--- src/rtl/alu_cmd_issuer.sv ---
// rtl/alu_cmd_issuer.sv - command FIFO plus strobe sequencer for the 3-bit ALU
// Define ALU_CHECK_EN to compare each captured result against an internal ALU model.

module alu_cmd_fifo #(
  parameter int DEPTH = 4,
  parameter int W     = 9
) (
  input  logic                       i_clk,
  input  logic                       i_rst,
  input  logic                       i_push_valid,
  output logic                       o_push_ready,
  input  logic [W-1:0]               i_push_data,
  input  logic                       i_pop,
  output logic                       o_empty,
  output logic [W-1:0]               o_head,
  output logic [$clog2(DEPTH):0]     o_count
);
  localparam int AW = $clog2(DEPTH);
  localparam int CW = AW + 1;

  logic [W-1:0]  r_mem [DEPTH];
  logic [AW-1:0] r_wr_ptr;
  logic [AW-1:0] r_rd_ptr;
  logic [CW-1:0] r_count;
  logic          w_push;

  assign o_push_ready = (r_count != CW'(DEPTH));
  assign o_empty      = (r_count == '0);
  assign o_head       = r_mem[r_rd_ptr];
  assign o_count      = r_count;
  assign w_push       = i_push_valid && o_push_ready;

  // Storage is left unreset; only pointers and count define validity.
  always_ff @(posedge i_clk) begin
    if (w_push) r_mem[r_wr_ptr] <= i_push_data;
  end

  always_ff @(posedge i_clk) begin
    if (i_rst) begin
      r_wr_ptr <= '0;
      r_rd_ptr <= '0;
      r_count  <= '0;
    end else begin
      if (w_push) r_wr_ptr <= r_wr_ptr + AW'(1);
      if (i_pop)  r_rd_ptr <= r_rd_ptr + AW'(1);
      case ({w_push, i_pop})
        2'b10:   r_count <= r_count + CW'(1);
        2'b01:   r_count <= r_count - CW'(1);
        default: r_count <= r_count;
      endcase
    end
  end
endmodule

module alu_cmd_issuer #(
  parameter int DEPTH     = 4,
  parameter int SETUP_CYC = 2,
  parameter int PULSE_CYC = 2,
  parameter int WAIT_CYC  = 2
) (
  input  logic                       i_clk,
  input  logic                       i_rst,
  input  logic                       i_cmd_valid,
  output logic                       o_cmd_ready,
  input  logic [2:0]                 i_cmd_op,
  input  logic [2:0]                 i_cmd_a,
  input  logic [2:0]                 i_cmd_b,
  output logic [2:0]                 o_alu_opcode,
  output logic [2:0]                 o_alu_a,
  output logic [2:0]                 o_alu_b,
  output logic                       o_alu_execute,
  input  logic [5:0]                 i_alu_f,
  input  logic [2:0]                 i_alu_opcodesel,
  output logic                       o_res_valid,
  input  logic                       i_res_ready,
  output logic [5:0]                 o_res_f,
  output logic [2:0]                 o_res_op,
  output logic                       o_res_op_err,
  output logic                       o_res_mismatch,
  output logic                       o_busy,
  output logic [$clog2(DEPTH):0]     o_fifo_count
);
  localparam int CNT_W = 16;

  typedef enum logic [2:0] {
    S_IDLE, S_SETUP, S_PULSE, S_WAIT, S_CAPTURE
  } state_t;

  state_t         r_state;
  logic [CNT_W-1:0] r_cnt;
  logic [2:0]     r_opcode;
  logic [2:0]     r_a;
  logic [2:0]     r_b;
  logic           r_execute;
  logic           r_res_valid;
  logic [5:0]     r_res_f;
  logic [2:0]     r_res_op;
  logic           r_res_op_err;
  logic           r_res_mismatch;

  logic           w_empty;
  logic           w_pop;
  logic [8:0]     w_head;
  logic           w_mismatch;

  alu_cmd_fifo #(.DEPTH(DEPTH), .W(9)) u_fifo (
    .i_clk        (i_clk),
    .i_rst        (i_rst),
    .i_push_valid (i_cmd_valid),
    .o_push_ready (o_cmd_ready),
    .i_push_data  ({i_cmd_op, i_cmd_a, i_cmd_b}),
    .i_pop        (w_pop),
    .o_empty      (w_empty),
    .o_head       (w_head),
    .o_count      (o_fifo_count)
  );

  assign w_pop = (r_state == S_IDLE) && !w_empty;

`ifdef ALU_CHECK_EN
  logic [5:0] w_ea;
  logic [5:0] w_eb;
  logic [5:0] w_expected;

  assign w_ea = {3'b000, r_a};
  assign w_eb = {3'b000, r_b};

  // All arithmetic is in 6-bit context, so SUB and SHL wrap modulo 64.
  always_comb begin
    w_expected = 6'd0;
    case (r_opcode)
      3'b001:  w_expected = w_ea + w_eb;
      3'b010:  w_expected = w_ea - w_eb;
      3'b011:  w_expected = w_ea * w_eb;
      3'b100:  w_expected = w_ea >> r_b;
      3'b101:  w_expected = w_ea << r_b;
      3'b110:  w_expected = {3'b111, r_a ~^ r_b};
      3'b111:  w_expected = {5'b00000, (r_a > r_b)};
      default: w_expected = 6'd0;
    endcase
  end

  assign w_mismatch = (i_alu_f != w_expected);
`else
  assign w_mismatch = 1'b0;
`endif

  always_ff @(posedge i_clk) begin
    if (i_rst) begin
      r_state        <= S_IDLE;
      r_cnt          <= '0;
      r_opcode       <= '0;
      r_a            <= '0;
      r_b            <= '0;
      r_execute      <= 1'b0;
      r_res_valid    <= 1'b0;
      r_res_f        <= '0;
      r_res_op       <= '0;
      r_res_op_err   <= 1'b0;
      r_res_mismatch <= 1'b0;
    end else begin
      case (r_state)
        S_IDLE: begin
          if (!w_empty) begin
            {r_opcode, r_a, r_b} <= w_head;
            r_cnt   <= '0;
            r_state <= S_SETUP;
          end
        end
        S_SETUP: begin
          if (r_cnt == CNT_W'(SETUP_CYC - 1)) begin
            r_cnt     <= '0;
            r_execute <= 1'b1;
            r_state   <= S_PULSE;
          end else begin
            r_cnt <= r_cnt + CNT_W'(1);
          end
        end
        S_PULSE: begin
          if (r_cnt == CNT_W'(PULSE_CYC - 1)) begin
            r_cnt     <= '0;
            r_execute <= 1'b0;
            r_state   <= S_WAIT;
          end else begin
            r_cnt <= r_cnt + CNT_W'(1);
          end
        end
        S_WAIT: begin
          // The ALU outputs are sampled only here, after the full settle time.
          if (r_cnt == CNT_W'(WAIT_CYC - 1)) begin
            r_cnt          <= '0;
            r_res_f        <= i_alu_f;
            r_res_op       <= r_opcode;
            r_res_op_err   <= (i_alu_opcodesel != r_opcode);
            r_res_mismatch <= w_mismatch;
            r_res_valid    <= 1'b1;
            r_state        <= S_CAPTURE;
          end else begin
            r_cnt <= r_cnt + CNT_W'(1);
          end
        end
        S_CAPTURE: begin
          if (i_res_ready) begin
            r_res_valid <= 1'b0;
            r_state     <= S_IDLE;
          end
        end
        default: begin
          r_state   <= S_IDLE;
          r_execute <= 1'b0;
        end
      endcase
    end
  end

  assign o_alu_opcode   = r_opcode;
  assign o_alu_a        = r_a;
  assign o_alu_b        = r_b;
  assign o_alu_execute  = r_execute;
  assign o_res_valid    = r_res_valid;
  assign o_res_f        = r_res_f;
  assign o_res_op       = r_res_op;
  assign o_res_op_err   = r_res_op_err;
  assign o_res_mismatch = r_res_mismatch;
  assign o_busy         = (r_state != S_IDLE) || !w_empty;
endmodule

--- config.mk ---
export PLATFORM = ihp-sg13g2
export DESIGN_NAME = alu_cmd_issuer
export DESIGN_NICKNAME = d
export VERILOG_FILES = /design/src/rtl/alu_cmd_issuer.sv
export SDC_FILE = /design/constraint.sdc
export NUM_CORES = 1
export LEC_CHECK = 0
export ABC_CLOCK_PERIOD_IN_PS = 1500
export BUFFER_PORTS_ARGS = -buffer_cell sg13g2_buf_2
export CAP_MARGIN = 20
export CORE_MARGIN = 25
export CORE_UTILIZATION = 46
export DETAILED_ROUTE_END_ITERATION = 7
export GPL_ROUTABILITY_DRIVEN = 1
export HOLD_SLACK_MARGIN = 0.05
export PLACE_DENSITY = 0.72
export RECOVER_POWER = 100
export SYNTH_ARGS = -nofsm -noshare
export SYNTH_HDL_FRONTEND = slang
export SYNTH_SLANG_ARGS = --single-unit
--- constraint.sdc ---
create_clock -name i_clk -period 1.5 [get_ports i_clk]
set_input_delay 0 -clock i_clk [delete_from_list [all_inputs] [get_ports i_clk]]
set_output_delay 0 -clock i_clk [all_outputs]
set_load 0.03 [all_outputs]
# After elaboration in Yosys (flattened, before gate mapping)
# Memory sizes are Yosys's and may differ from the RTL's. A register that Yosys moved wholly into a read port is not among the register bits.
# Cells that the tools add are included.
# Widths: inputs -> output; s select.
[word_totals] out_inout_bits=27 word_cells=67 memories=1 ff_bits=38 ram_bits=36
[op_classes] n_reduce_logical=18 n_eq_ne=14 n_addsub=5 muxes=17 bitwise=2
[memory_table] name="u_fifo.r_mem" depth=4 word_bits=9 rd=1 rd_clocked_by_memory_dff=1 write_ports=1 line_no="21" rtl="logic [W-1:0] r_mem [DEPTH];"
[op_table] op="$mux 16" n=2
[op_table] op="$pmux 16 s2" n=1
[op_table] op="$add 16x1->16 const B" n=1
[op_table] op="$eq 16x1->1 const B" n=1
[op_table] op="$mux 3" n=5
[op_table] op="$pmux 3 s5" n=1
[op_table] op="$ne 2x2->1 const B" n=5
[op_table] op="$eq 3x2->1 const B" n=2
[op_table] op="$logic_not 3->1" n=2
[op_table] op="$pmux 3 s2" n=1
[op_table] op="$reduce_and 2->1" n=3
[op_table] op="$reduce_and 3->1" n=2
[op_table] op="$reduce_bool 2->1" n=3
[op_table] op="$reduce_or 3->1" n=2
[op_table] op="$mux 1" n=5
[op_table] op="$reduce_and 5->1" n=1
[op_table] op="$add 2x1->2 const B" n=2
[op_table] op="$add 3x1->3 const B" n=1
[op_table] op="$eq 3x1->1 const B" n=1
[op_table] op="$eq 3x3->1 const B" n=1
[op_table] op="$ne 3x3->1" n=1
[op_table] op="$ne 3x3->1 const B" n=1
[op_table] op="$pmux 1 s3" n=1
[op_table] op="$reduce_bool 3->1" n=1
[op_table] op="8 further kinds" n=10

# Depth between registers and ports, before layout
# Gate-level depths: netlist of run 1.
[depth] ltp_word=5 mapped_depth=7 ltp_nobuf=4

# Modules after synthesis
# A second synthesis of run 1 with hierarchy kept.
[unflattened] hier_cells=361 area_unflattened_um2=7449.9
[by_module_without_submodules] module="alu_cmd_issuer" n_inst=1 area_each_um2=3748.5 seq_area_each_um2=1959.6 cells_per_inst=221
[by_module_without_submodules] module="alu_cmd_fifo" n_inst=1 area_each_um2=3701.4 seq_area_each_um2=2204.5 cells_per_inst=140

# Least setup slack after synthesis of run 1
# No wires, ideal clock.
[synth_timing] path_type="register -> register" start="register r_cnt[4]" end="register r_res_f[0], in the netlist o_res_f[0]" arrival_ns=1.080 slack_ns=0.298 required_time_ns=1.378 stages_incl_launch_ff=7 setup_time_ns=0.122 synth_period_minus_slack_ns=1.202 cell_sequence="dfrbpq_1 -> or4_1 -> or4_1 -> buf_4 -> nor4_2 -> buf_8 -> mux2_1"
[synth_between] elab_chain_cells=2
[synth_rtl] element="from (decl)" line_no="90" rtl="logic [CNT_W-1:0] r_cnt;"
[synth_rtl] element="from (signal assigned)" line_no="176" rtl="r_cnt <= r_cnt + CNT_W'(1);"
[synth_rtl] element="from (signal assigned)" line_no="185" rtl="r_cnt <= r_cnt + CNT_W'(1);"
[synth_rtl] element="from (signal assigned)" line_no="199" rtl="r_cnt <= r_cnt + CNT_W'(1);"
[synth_rtl] element="$eq 16x1->1" line_no="190" rtl="if (r_cnt == CNT_W'(WAIT_CYC - 1)) begin"
[synth_rtl] element="$reduce_and 2->1 (no line)"
[synth_rtl] element="to (signal assigned)" line_no="192" rtl="r_res_f <= i_alu_f;"
[synth_rtl] element="to (decl)" line_no="96" rtl="logic [5:0] r_res_f;"
# Every way passes these cells.
# A chain may end at the register's enable or synchronous reset.

# Worst setup path after layout of run 1
[layout_timing] start="register r_cnt[4]" end="register r_res_valid, in the netlist o_res_valid"
[layout_between] elab_chain_cells=3
[layout_rtl] element="$eq 16x1->1" line_no="190"
[layout_rtl] element="$ne 2x2->1 (no line)"
[layout_rtl] element="$reduce_and 3->1 (no line)"
[layout_rtl] element="to (signal assigned)" line_no="156" rtl="r_res_valid <= 1'b0;"
[layout_rtl] element="to (signal assigned)" line_no="196" rtl="r_res_valid <= 1'b1;"
[layout_rtl] element="to (signal assigned)" line_no="204" rtl="r_res_valid <= 1'b0;"
[layout_rtl] element="to (decl)" line_no="95" rtl="logic r_res_valid;"
# Every way passes these cells.

==> results of run 1 <==
-- cells in the mapped netlist (3+ instances only) --
library cell | instances | area [µm²]
dfrbpq_1 | 83 | 4066
mux2_1 | 48 | 870.9
nand2_1 | 31 | 225.0
a21oi_1 | 27 | 244.9
nor2b_1 | 19 | 172.4
o21ai_1 | 19 | 172.4
nor2_1 | 16 | 116.1
inv_1 | 14 | 76.20
buf_1 | 11 | 79.83
nand3_1 | 11 | 99.79
or3_1 | 10 | 127.0
buf_2 | 9 | 81.65
mux4_1 | 9 | 342.9
or4_1 | 9 | 130.6
nor3_1 | 7 | 63.50
nand4_1 | 6 | 65.32
and2_1 | 5 | 45.36
a221oi_1 | 4 | 58.06
xnor2_1 | 4 | 58.06
xor2_1 | 4 | 58.06
a21o_1 | 3 | 38.10
and3_1 | 3 | 38.10
nor4_1 | 3 | 32.66
-- metrics by stage --
stage | std cells | hold WS (ns) | worst slack, ns
6_report | 562 | 0.09437 | 0.1548
3_3_place_gp | 513 | 0.1571 | 0.2139
2_1_floorplan | 456 | 0.08424 | 0.2982
4_1_cts | 562 | 0.1019 | 0.1719
3_5_place_dp | 513 | 0.1690 | 0.1875
5_1_grt | 562 | 0.1104 | 0.07706
-- repair_timing --
action                                  in CTS  in global routing
endpoints found under the setup margin       0                  0
endpoints found under the hold margin       50                  0
hold buffers                                19                  0
-- cell usage in the layout (no fill, tap or decap) --
cell,netlist,routed
tiehi,1,83
nor2b_1,19,19
mux2_1,48,48
and2_1,5,5
nand3_1,11,11
nand4_1,6,6
inv_1,14,27
nand2_2,2,1
buf_2,9,22
buf_8,2,17
tielo,1,1
buf_4,2,1
buf_1,11,59
or3_2,2,2
a21o_1,3,3
nor4_2,1,1
xnor2_1,4,4
mux4_1,9,9
or2_1,1,1
and4_1,1,1
o21ai_1,19,19
nor4_1,3,3
nor2_1,16,16
a21oi_1,27,28
nand2_1,31,32
and4_2,1,1
xor2_1,4,4
nand2b_1,2,2
and3_1,3,3
dlygate4sd3_1,0,19
dfrbpq_1,83,83
nor3_1,7,7
or4_1,9,9
nand3b_1,1,1
a221oi_1,4,4
or3_1,10,10
-- state kept, by name, summed over array words and instances, names as in the netlist --
signal and flops:
o_res_op_err 1, u_fifo.r_wr_ptr 2, u_fifo.o_count 3, o_alu_b 3
r_state 3, o_alu_opcode 3, u_fifo.r_rd_ptr 2, r_cnt 16
o_alu_execute 1, o_res_f 6, u_fifo.r_mem 36, o_res_valid 1
o_res_op 3, o_alu_a 3
-- cell type report --
type                            count  area [µm²]  area share
Timing Repair Buffer              101       961.6      0.1036
Sequential cell                    83        4066      0.4380
Inverter                           14       76.20    0.008208
Clock buffer                       17       391.9     0.04221
Tie cell                           84       609.6     0.06566
Multi-Input combinational cell    250        3108      0.3348
Clock inverter                     13       70.76    0.007622
-- critical path: stages, from the launching register on --
cell and delay, ns:
dfrbpq_1 0.22, or4_1 0.22, or4_1 0.21, buf_1 0.14
or4_1 0.25, a221oi_1 0.17
-- power breakdown --
group	total (W)	switching [W]	internal [W]
sequential	0.00373	0.000191	0.00354
combinational	0.00106	0.000497	0.000566
clock	0.00143	0.000596	0.000830
-- metal layers --
layer,GRT usage,routed length (µm)
Metal3,0.08771,5592
Metal2,0.1599,7551
Metal5,0,0
Metal4,0.0004317,235
-- logic make-up (layout without fill, tap and decap cells) --
logic type	after synthesis	after routing
other cells	2	84
buf+inv	39	145
mux	57	57
compound gates	54	54
simple gates	131	131
flops	83	83
xor+xnor	8	8
-- worst max-delay path by stage --
stage | depth (start not counted) | slack (ns) | end | start
finish | 5 | 0.15 | o_res_valid$_SDFFE_PP0P_ | r_cnt[4]$_SDFFE_PP0P_
global route | 5 | 0.08 | o_res_valid$_SDFFE_PP0P_ | r_cnt[4]$_SDFFE_PP0P_
CTS | 5 | 0.17 | o_res_valid$_SDFFE_PP0P_ | r_cnt[4]$_SDFFE_PP0P_
detailed placement | 5 | 0.19 | o_res_valid$_SDFFE_PP0P_ | r_cnt[4]$_SDFFE_PP0P_
global placement | 5 | 0.21 | o_res_f[3]$_SDFFE_PP0P_ | r_cnt[4]$_SDFFE_PP0P_
floorplan | 6 | 0.30 | o_res_f[0]$_SDFFE_PP0P_ | r_cnt[4]$_SDFFE_PP0P_
==> run summary, run 1 <==
CP required -> 1.69 ns
Yosys warnings -> 1
Root Driver -> buf_4
Worst EP arrival -> 1.54 ns
I/O Buffers -> 47
Synthesized-area fraction occupied by xor and xnor cells -> 0.01543
Antenna cells -> 0
Global-route usage over all layers -> 0.05990
Critical path peak fanout -> 7
#FFs+latches synth -> 83
Cell count after synthesis -> 374
Synthesized area per cell -> 20.12 µm²
Max Fclk -> 0.7434 GHz
GR Overflow Total -> 0
Drt via density -> 5.646
Top_reg_cell synth -> dfrbpq_1
Synth cell types -> 37
Unrepaired setup endpoints after global routing -> false
CTS Buf Count -> 17
Worst hold start -> i_alu_opcodesel[1]
VDD IR max -> 5421 µV
Placed cell areas -> 8584 µm²
Final Hold Viols -> 0
Iter 0 DRT Violations -> 166
Post-route ant nets -> 0
Main combinational cell family by area after synthesis -> simple AND/OR/NAND/NOR gates
Reg-to-reg endpoint -> o_res_valid$_SDFFE_PP0P_
Final Power -> 0.006220 W
Clock Path Buffers -> 2
I/O pin total -> 49
Max-fanout violation count -> 1
First-pass GRT wire length -> 21570 µm
Number of global-route vias before repair -> 3296
Die height -> 177.9 µm
Worst Max-Slew Pin Slew -> 0.3201 ns
Minimum clock period -> 1.345 ns
Pleak -> 463.3 nW
Worst flop-to-flop path startpoint -> r_cnt[4]$_SDFFE_PP0P_
Insertion delay to the later sink of the worst-skew pair -> 0.33 ns
Reg2reg path depth -> 5
Share of cells above drive strength 1 -> 0.08007
GP Congestion -> 0.5112
Final clock skew -> 0.002856 ns
Nets -> 573
Final instance area -> 9284 µm²
Die area -> 31650 µm²
Clock sinks -> 83
Final setup viols -> 0
Fraction of synthesized area in multiplexers -> 0.1613
Relative slew slack -> 0.8723
Failing checks -> fanout limit
Post-synthesis compound-gate area fraction -> 0.07015
Hold crit path type -> in2reg
Fin Setup TNS -> 0 ns
Post-Route Utilization -> 0.5851
Die Wd -> 177.9 µm
Post-Route WL -> 13380 µm
CTS tree -> built
Final period utilization -> 0.8968
DPL Wire Length -> 10200 µm
Setup slack, reg-to-reg -> 0.15 ns
Status -> finished, violations left
Tapcell count -> 0
DRC -> 0
Layout area overhead -> 23.36%
Hold Path Stages -> 5
Vias -> 3173
Initial antenna violation count -> 0
Max-cap violation count -> 0
PD cells -> 669.9 nW/µm²
Routed len/inst -> 23.81 µm
Simple-gate share of the synthesized area -> 0.1673
Crit start category -> register
Final max-slew violation count -> 0
Post-CTS Resized -> 0
Critical path class -> reg2reg
Setup repair bufs after CTS -> 0
Sequential area share after synthesis -> 0.5403
Worst-path clk slew -> 0.04 ns
Area of the core -> 15870 µm²
CTS H-tree lvls -> 4
Worst Hold End -> o_res_op_err$_SDFFE_PP0P_
Largest net degree at the start of global routing -> 17
Critical path capture point type -> register
1st-pass router iterations -> 4
Mapped Area -> 7526 µm²
Initial Utilization -> 0.4743
Cell row count -> 33
Fillers -> 832
(Power assumes the default switching activity.)
==> run 2: changes to the inputs <==
ABC_CLOCK_PERIOD_IN_PS = 1700   (was 1500)
REMOVE_ABC_BUFFERS = 1   (was default)
clock period = 1.7 ns   (was 1.5 ns; I/O delays follow)
==> run 2 against run 1 <==
Against the previous run:
- the flow still finishes with violations (fanout limit)
- sequential power shrank 12%
- register-to-register slack got worse by 0.03 ns
- first-iteration DRC count grew 22%
- routed wire length down 1.7%
- flip-flop and latch count unchanged
- cell count grew 0.53%
- clock skew grew 0.0088 ns
- via count decreased by 0.32%
- hold slack got worse by 0.027 ns
- total power is 12% lower
- maximum frequency is 15% lower
- final area barely moved
==> run summary, run 2 (same netlist as run 1, synthesis figures left out) <==
CTS tree -> built
Post-Layout Cell Count -> 565 (+0.53%)
First-pass GRT wire length -> 21020 µm (-2.6%)
GR Overflow Total -> 0 (unchanged)
Initial Utilization -> 0.4743 (unchanged)
Drt via density -> 5.598 (-0.84%)
Post-CTS Resized -> 0 (unchanged)
Clock sinks -> 83 (unchanged)
Crit start category -> register
Vias -> 3163 (-0.32%)
Unrepaired setup endpoints after global routing -> false
Root Driver -> buf_4
DPL Wire Length -> 9864 µm (-3.3%)
Pleak -> 464.9 nW (+0.35%)
Post-Route Utilization -> 0.5857 (about the same)
Max Fclk -> 0.6334 GHz (-15%)
Area of the core -> 15870 µm² (unchanged)
Worst Max-Slew Pin Slew -> 0.3497 ns (+0.02959 ns)
Commonest non-fill, non-tap cells in the layout -> dfrbpq_1, tiehi, buf_1
Max FFs per register -> 36 (unchanged)
Cell row count -> 33 (unchanged)
Tapcell count -> 0 (unchanged)
Largest net degree at the start of global routing -> 17 (unchanged)
Minimum clock period -> 1.579 ns (+0.2337 ns)
Status -> finished, violations left
Die Wd -> 177.9 µm (unchanged)
Final max-slew violation count -> 0 (unchanged)
Slowest-stage cell, CP -> dlygate4sd3_1
Fillers -> 826 (-0.72%)
Initial antenna violation count -> 0 (unchanged)
Iter 0 DRT Violations -> 203 (+22%)
PD cells -> 589.5 nW/µm² (-12%)
CP required -> 1.91 ns (+0.22 ns)
Crit path buf inv count -> 1 (unchanged)
Layout area overhead -> 23.48% (about the same)
Worst flop-to-flop path startpoint -> r_cnt[4]$_SDFFE_PP0P_
Max-cap violation count -> 0 (unchanged)
Dpl cells -> 506 (-1.4%)
Worst-path cell chain -> or4_1, or4_1, or4_1, a221oi_1, dlygate4sd3_1
Top Family by Delay on Critical Path -> simple AND/OR/NAND/NOR gates
Most flops, register -> u_fifo.r_mem
GP Congestion -> 0.5086 (-0.51%)
DP Worst Slack -> 0.2240 ns (+0.03650 ns)
Crit-path most repeated cell -> or4_1
DRC -> 0 (unchanged)
Failing checks -> fanout limit
Post-route ant nets -> 0 (unchanged)
Critical path class -> reg2reg
Critical path capture point type -> register
Final clock skew -> 0.01168 ns (+0.008823 ns)
Share of cells above drive strength 1 -> 0.07611 (-0.003965)
Nets -> 576 (+0.52%)
CP startpoint -> r_cnt[4]$_SDFFE_PP0P_
Fin Setup TNS -> 0 ns (unchanged)
Worst EP arrival -> 1.79 ns (+0.25 ns)
Post-Route WL -> 13160 µm (-1.7%)
Clock Path Buffers -> 2 (unchanged)
Placed cell areas -> 8508 µm² (-0.89%)
I/O Buffers -> 47 (unchanged)
Relative slew slack -> 0.8605 (-0.01180)
Hold crit path type -> in2reg
Slowest stage delay, CP -> 0.40 ns (+0.15 ns)
I/O pin total -> 49 (unchanged)
Final period utilization -> 0.9288 (+0.03199)
Antenna cells -> 0 (unchanged)
CTS Buf Count -> 17 (unchanged)
1st-pass router iterations -> 4 (unchanged)
CTS H-tree lvls -> 4 (unchanged)
VDD IR max -> 4048 µV (-25%)
Final instance area -> 9293 µm² (about the same)
Fin worst setup slack -> 0.1211 ns (-0.03373 ns)
Worst-path clk slew -> 0.03 ns (about the same)
Global-route usage over all layers -> 0.05839 (-0.001508)
Worst hold start -> i_alu_opcodesel[2]
Insertion delay to the later sink of the worst-skew pair -> 0.34 ns (about the same)
Die area -> 31650 µm² (unchanged)
Number of global-route vias before repair -> 3280 (-0.49%)
Critical path peak fanout -> 6 (-1)
Routed len/inst -> 23.29 µm (-2.2%)
Final setup viols -> 0 (unchanged)
Final Hold Viols -> 0 (unchanged)
Max-fanout violation count -> 1 (unchanged)
Die height -> 177.9 µm (unchanged)
==> run 2: timing repair <==
| action | CTS | global route |
|---|---|---|
| setup buffers | 0 | 9 |
| endpoints found under the setup margin | 0 | 1 |
| hold buffers | 20 | 0 |
| hold endpoints to repair | 52 | 0 |
==> run 2: worst min-delay path, cell delays in order <==
cell and delay [ns]:
buf_2 0.06, xor2_1 0.07, nor3_1 0.05, nor2_1 0.07, mux2_1 0.10
==> run 2: report_power, final <==
| group | total, W | internal, W | switching, W |
|---|---|---|---|
| logic | 0.000931 | 0.000495 | 0.000435 |
| clock network | 0.00126 | 0.000733 | 0.000523 |
| registers | 0.00329 | 0.00312 | 0.000169 |
==> run 2: cell type report <==
type	instances	area, µm²	share of cell area
tie	84	609.6	0.06560
timing repair buffer	104	981.6	0.1056
clock buffer	17	391.9	0.04217
sequential	83	4066	0.4375
clock inverter	13	70.76	0.007614
multi-input combinational	250	3097	0.3333
inverter	14	76.20	0.008200
==> run 2: through the flow <==
stage	power, W	hold slack (ns)
2_1_floorplan	0.003930	0.05272
3_3_place_gp	0.004206	0.1578
3_5_place_dp	0.004238	0.1719
4_1_cts	0.005531	0.06565
5_1_grt	0.005712	0.06186
6_report	0.005478	0.06777
==> run 2: worst paths after layout <==
| kind | endpoint | cells past startpoint | slack (ns) |
|---|---|---|---|
| hold reg to reg | o_alu_a[0]$_SDFFE_PP0P_ | 2 | 0.30 |
| hold / removal | o_res_op_err$_SDFFE_PP0P_ | 5 | 0.07 |
| setup / recovery | o_res_valid$_SDFFE_PP0P_ | 5 | 0.12 |
| setup reg to reg | o_res_valid$_SDFFE_PP0P_ | 5 | 0.12 |
==> run 2: metal layers <==
metal	wire length [µm]	track usage
Metal5	8	0
Metal4	183	0.0005756
Metal3	5506	0.08726
Metal2	7459	0.1534
==> run 3: changes to the inputs <==
ABC_AREA = 1   (was default)
CORE_UTILIZATION = 58   (was 46)
PLACE_DENSITY = 0.87   (was 0.72)
==> run 3 against run 2 <==
Against the previous run:
- the flow still finishes with violations (fanout limit)
- clock skew fell by 0.0065 ns
- die area fell by 18%
- final area fell by 2.4%
- via count rose by 12%
- sequential share of layout area rose by 1.1 points
==> run summary, run 3 <==
Relative slew slack -> 0.8537 (-0.006813)
Reg2reg path depth -> 9 (+4)
#FFs+latches synth -> 83 (unchanged)
CTS tree -> built
Root Driver -> buf_4
Post-synth top cells -> dfrbpq_1, inv_1, nand2_1
Synthesized-area fraction occupied by xor and xnor cells -> 0.006085 (-0.009344)
Final max-slew violation count -> 0 (unchanged)
Simple-gate share of the synthesized area -> 0.1919 (+0.02464)
Initial antenna violation count -> 0 (unchanged)
Post-route ant nets -> 0 (unchanged)
Slowest stage delay, CP -> 0.38 ns (-0.02 ns)
Initial Utilization -> 0.6124 (+0.1381)
Drt via density -> 5.471 (-2.3%)
Minimum clock period -> 1.529 ns (-0.04951 ns)
Layout area overhead -> 26.77%
Top_reg_cell synth -> dfrbpq_1
Setup slack, reg-to-reg -> 0.17 ns (+0.05 ns)
PD cells -> 669.3 nW/µm² (+14%)
Largest net degree at the start of global routing -> 17 (unchanged)
Placed cell areas -> 8250 µm² (-3.0%)
Max-fanout violation count -> 1 (unchanged)
Fraction of synthesized area in multiplexers -> 0.02282 (-0.1385)
Reg-to-reg endpoint -> u_fifo.o_count[1]$_SDFFE_PP0P_
Most frequent cell after synthesis -> dfrbpq_1
Synth cell types -> 29 (-22%)
Switching part of the total power -> 0.2561 (+0.05035)
Crit start category -> register
Clock Path Buffers -> 2 (unchanged)
Worst-path cell chain -> nor2_1, inv_1, nor3_2, inv_1, nor2_1, nor2_1, nand2_1, a21oi_1, dlygate4sd3_1
DRC -> 0 (unchanged)
Antenna cells -> 0 (unchanged)
Max-cap violation count -> 0 (unchanged)
First-pass GRT wire length -> 22050 µm (+4.9%)
I/O pin total -> 49 (unchanged)
Post-Route Utilization -> 0.7764 (+0.1907)
GR Overflow Total -> 0 (unchanged)
Final period utilization -> 0.8996 (-0.02912)
Critical path class -> reg2reg
Comb pwr share -> 0.231 (+0.061)
CP required -> 1.93 ns (+0.02 ns)
Largest cells by area after synthesis -> dfrbpq_1, o21ai_1, nand2_1, inv_1, a21oi_1
CP Depth -> 9 (+4)
Iter 0 DRT Violations -> 279 (+37%)
Hold crit path type -> in2reg
Switch Pwr -> 0.001555 W (+38%)
Post-synth top area share -> 0.5682 (+0.02797)
Most flops, register -> u_fifo.r_mem
CP endpoint -> u_fifo.o_count[1]$_SDFFE_PP0P_
CP startpoint -> r_state[1]$_SDFFE_PP0P_
Crit-path most repeated cell -> nor2_1
Share of cells above drive strength 1 -> 0.08320 (+0.007099)
Pleak -> 217.8 nW (-53%)
Yosys warnings -> 1 (unchanged)
Status -> finished, violations left
Routed len/inst -> 20.36 µm (-13%)
Final instance area -> 9072 µm² (-2.4%)
Worst EP arrival -> 1.76 ns (-0.03 ns)
Clk pwr share -> 0.206 (-0.023)
1st-pass router iterations -> 4 (unchanged)
Sequential area share after synthesis -> 0.5682 (+0.02797)
Commonest non-fill, non-tap cells in the layout -> dfrbpq_1, tiehi, inv_1
I/O Buffers -> 47 (unchanged)
VDD IR max -> 7425 µV (+83%)
Internal power -> 0.004517 W (+3.8%)
Die height -> 161.1 µm (-9.5%)
Tapcell count -> 0 (unchanged)
Cell count after synthesis -> 452 (+21%)
Hold WS -> 0.1664 ns (+0.09860 ns)
GP Congestion -> 0.5214 (+2.5%)
Max Fclk -> 0.6539 GHz (+3.2%)
Final setup viols -> 0 (unchanged)
Final Hold Viols -> 0 (unchanged)
Final clock skew -> 0.005129 ns (-0.006550 ns)
Nets -> 660 (+15%)
DPL Wire Length -> 10130 µm (+2.7%)
CTS H-tree lvls -> 4 (unchanged)
Yosys top cell by area -> dfrbpq_1
Worst Max-Slew Pin Slew -> 0.3668 ns (+0.01708 ns)
Number of global-route vias before repair -> 3605 (+9.9%)
Mapped Area -> 7156 µm² (-4.9%)
Die area -> 25950 µm² (-18%)
Slowest-stage cell, CP -> dlygate4sd3_1
Die Wd -> 161.1 µm (-9.5%)
Insertion delay to the later sink of the worst-skew pair -> 0.34 ns (about the same)
Cell row count -> 28 (-15%)
Sequential Power Share -> 0.563 (-0.038)
Post-Route WL -> 13220 µm (+0.43%)
Synthesized area per cell -> 15.83 µm² (-21%)
Clock sinks -> 83 (unchanged)
Critical path capture point type -> register
Crit path buf inv count -> 3 (+2)
Area of the core -> 11680 µm² (-26%)
Critical path peak fanout -> 7 (+1)
Worst flop-to-flop path startpoint -> r_state[1]$_SDFFE_PP0P_
Top Family by Delay on Critical Path -> buffers and inverters
CTS Buf Count -> 17 (unchanged)
Max FFs per register -> 36 (unchanged)
Worst-path clk slew -> 0.04 ns (about the same)
Global-route usage over all layers -> 0.07338 (+0.01499)
Post-synthesis compound-gate area fraction -> 0.1407 (+0.07052)
Vias -> 3551 (+12%)
Failing checks -> fanout limit
Main combinational cell family by area after synthesis -> simple AND/OR/NAND/NOR gates
-- run 3: cell count changes in the layout (fill, tap and decap cells not counted), sizes merged, moves of 12 or more --
cell / delta
mux2: -39
or3: -12
o21ai: +41
nor2: +25
nand2: +31
inv: +50
nor2b: -18
nor3: +21
-- run 3: area by class of cell --
class / count / area, µm²
inverter: 64 / 352.0
sequential: 83 / 4066
clock buffer: 17 / 391.9
fill: 495 / 2613
tie: 84 / 609.6
timing repair buffer: 103 / 994.3
multi-input combinational: 285 / 2587
clock inverter: 13 / 70.76
-- run 3: through the flow --
step / TNS [ns] / worst slack (ns) / power (W) / instances
after floorplan: 0 / 0.2813 / 0.004329 / 516
after global placement: 0 / 0.3497 / 0.004720 / 591
final: 0 / 0.1706 / 0.006072 / 649
after global routing: -0.009320 / -0.009320 / 0.006414 / 649
after detailed placement: 0 / 0.2954 / 0.004783 / 591
after CTS: 0 / 0.1021 / 0.006087 / 643
-- run 3: timing repair --
| item | 4_1_cts | 5_1_grt |
|---|---|---|
| endpoints found under the setup margin | 0 | 2 |
| gates resized for setup | 0 | 0 |
| endpoints found under the hold margin | 56 | 0 |
| hold buffers | 22 | 0 |
| setup buffers | 0 | 6 |
-- run 3: worst min path at each step --
stage | cells after the start | to | start
after CTS | 3 | o_res_valid$_SDFFE_PP0P_ | i_res_ready
after detailed placement | 2 | o_res_valid$_SDFFE_PP0P_ | i_res_ready
after global routing | 3 | o_res_valid$_SDFFE_PP0P_ | i_res_ready
after floorplan | 1 | o_alu_execute$_SDFFE_PP0P_ | i_rst
final | 3 | o_res_valid$_SDFFE_PP0P_ | i_res_ready
after global placement | 2 | o_res_valid$_SDFFE_PP0P_ | i_res_ready
-- run 3: power by group through the flow --
stage / logic (W) / clock network (W) / registers [W]
CTS: 0.00140 / 0.00127 / 0.00342
global placement: 0.00129 / 0 / 0.00343
floorplan: 0.000802 / 0 / 0.00353
global route: 0.00159 / 0.00136 / 0.00346
finish: 0.00140 / 0.00125 / 0.00342
detailed placement: 0.00134 / 0 / 0.00345
-- run 3: worst register-to-register path, delay by kind of cell, from the launching register on --
family | cells | stage delay, ns
buffers and inverters | 3 | 0.60
AND/OR/NAND/NOR | 5 | 0.55
flip-flops | 1 | 0.20
AO/OA/AOI/OAI | 1 | 0.06
-- run 3: cell families after synthesis --
| family | Yosys count |
|---|---|
| xor gates and xnor gates | 3 |
| DFF | 83 |
| buffers and inverters | 82 |
| AOI/OAI and AO/OA | 108 |
| and+or+nand+nor | 165 |
| other | 2 |
| muxes | 9 |
-- run 3: routing by layer --
metal | routed length (µm) | global-route usage
Metal2 | 7176 | 0.2014
Metal3 | 5282 | 0.1023
Metal4 | 756 | 0.001561
Metal5 | 0 | 0
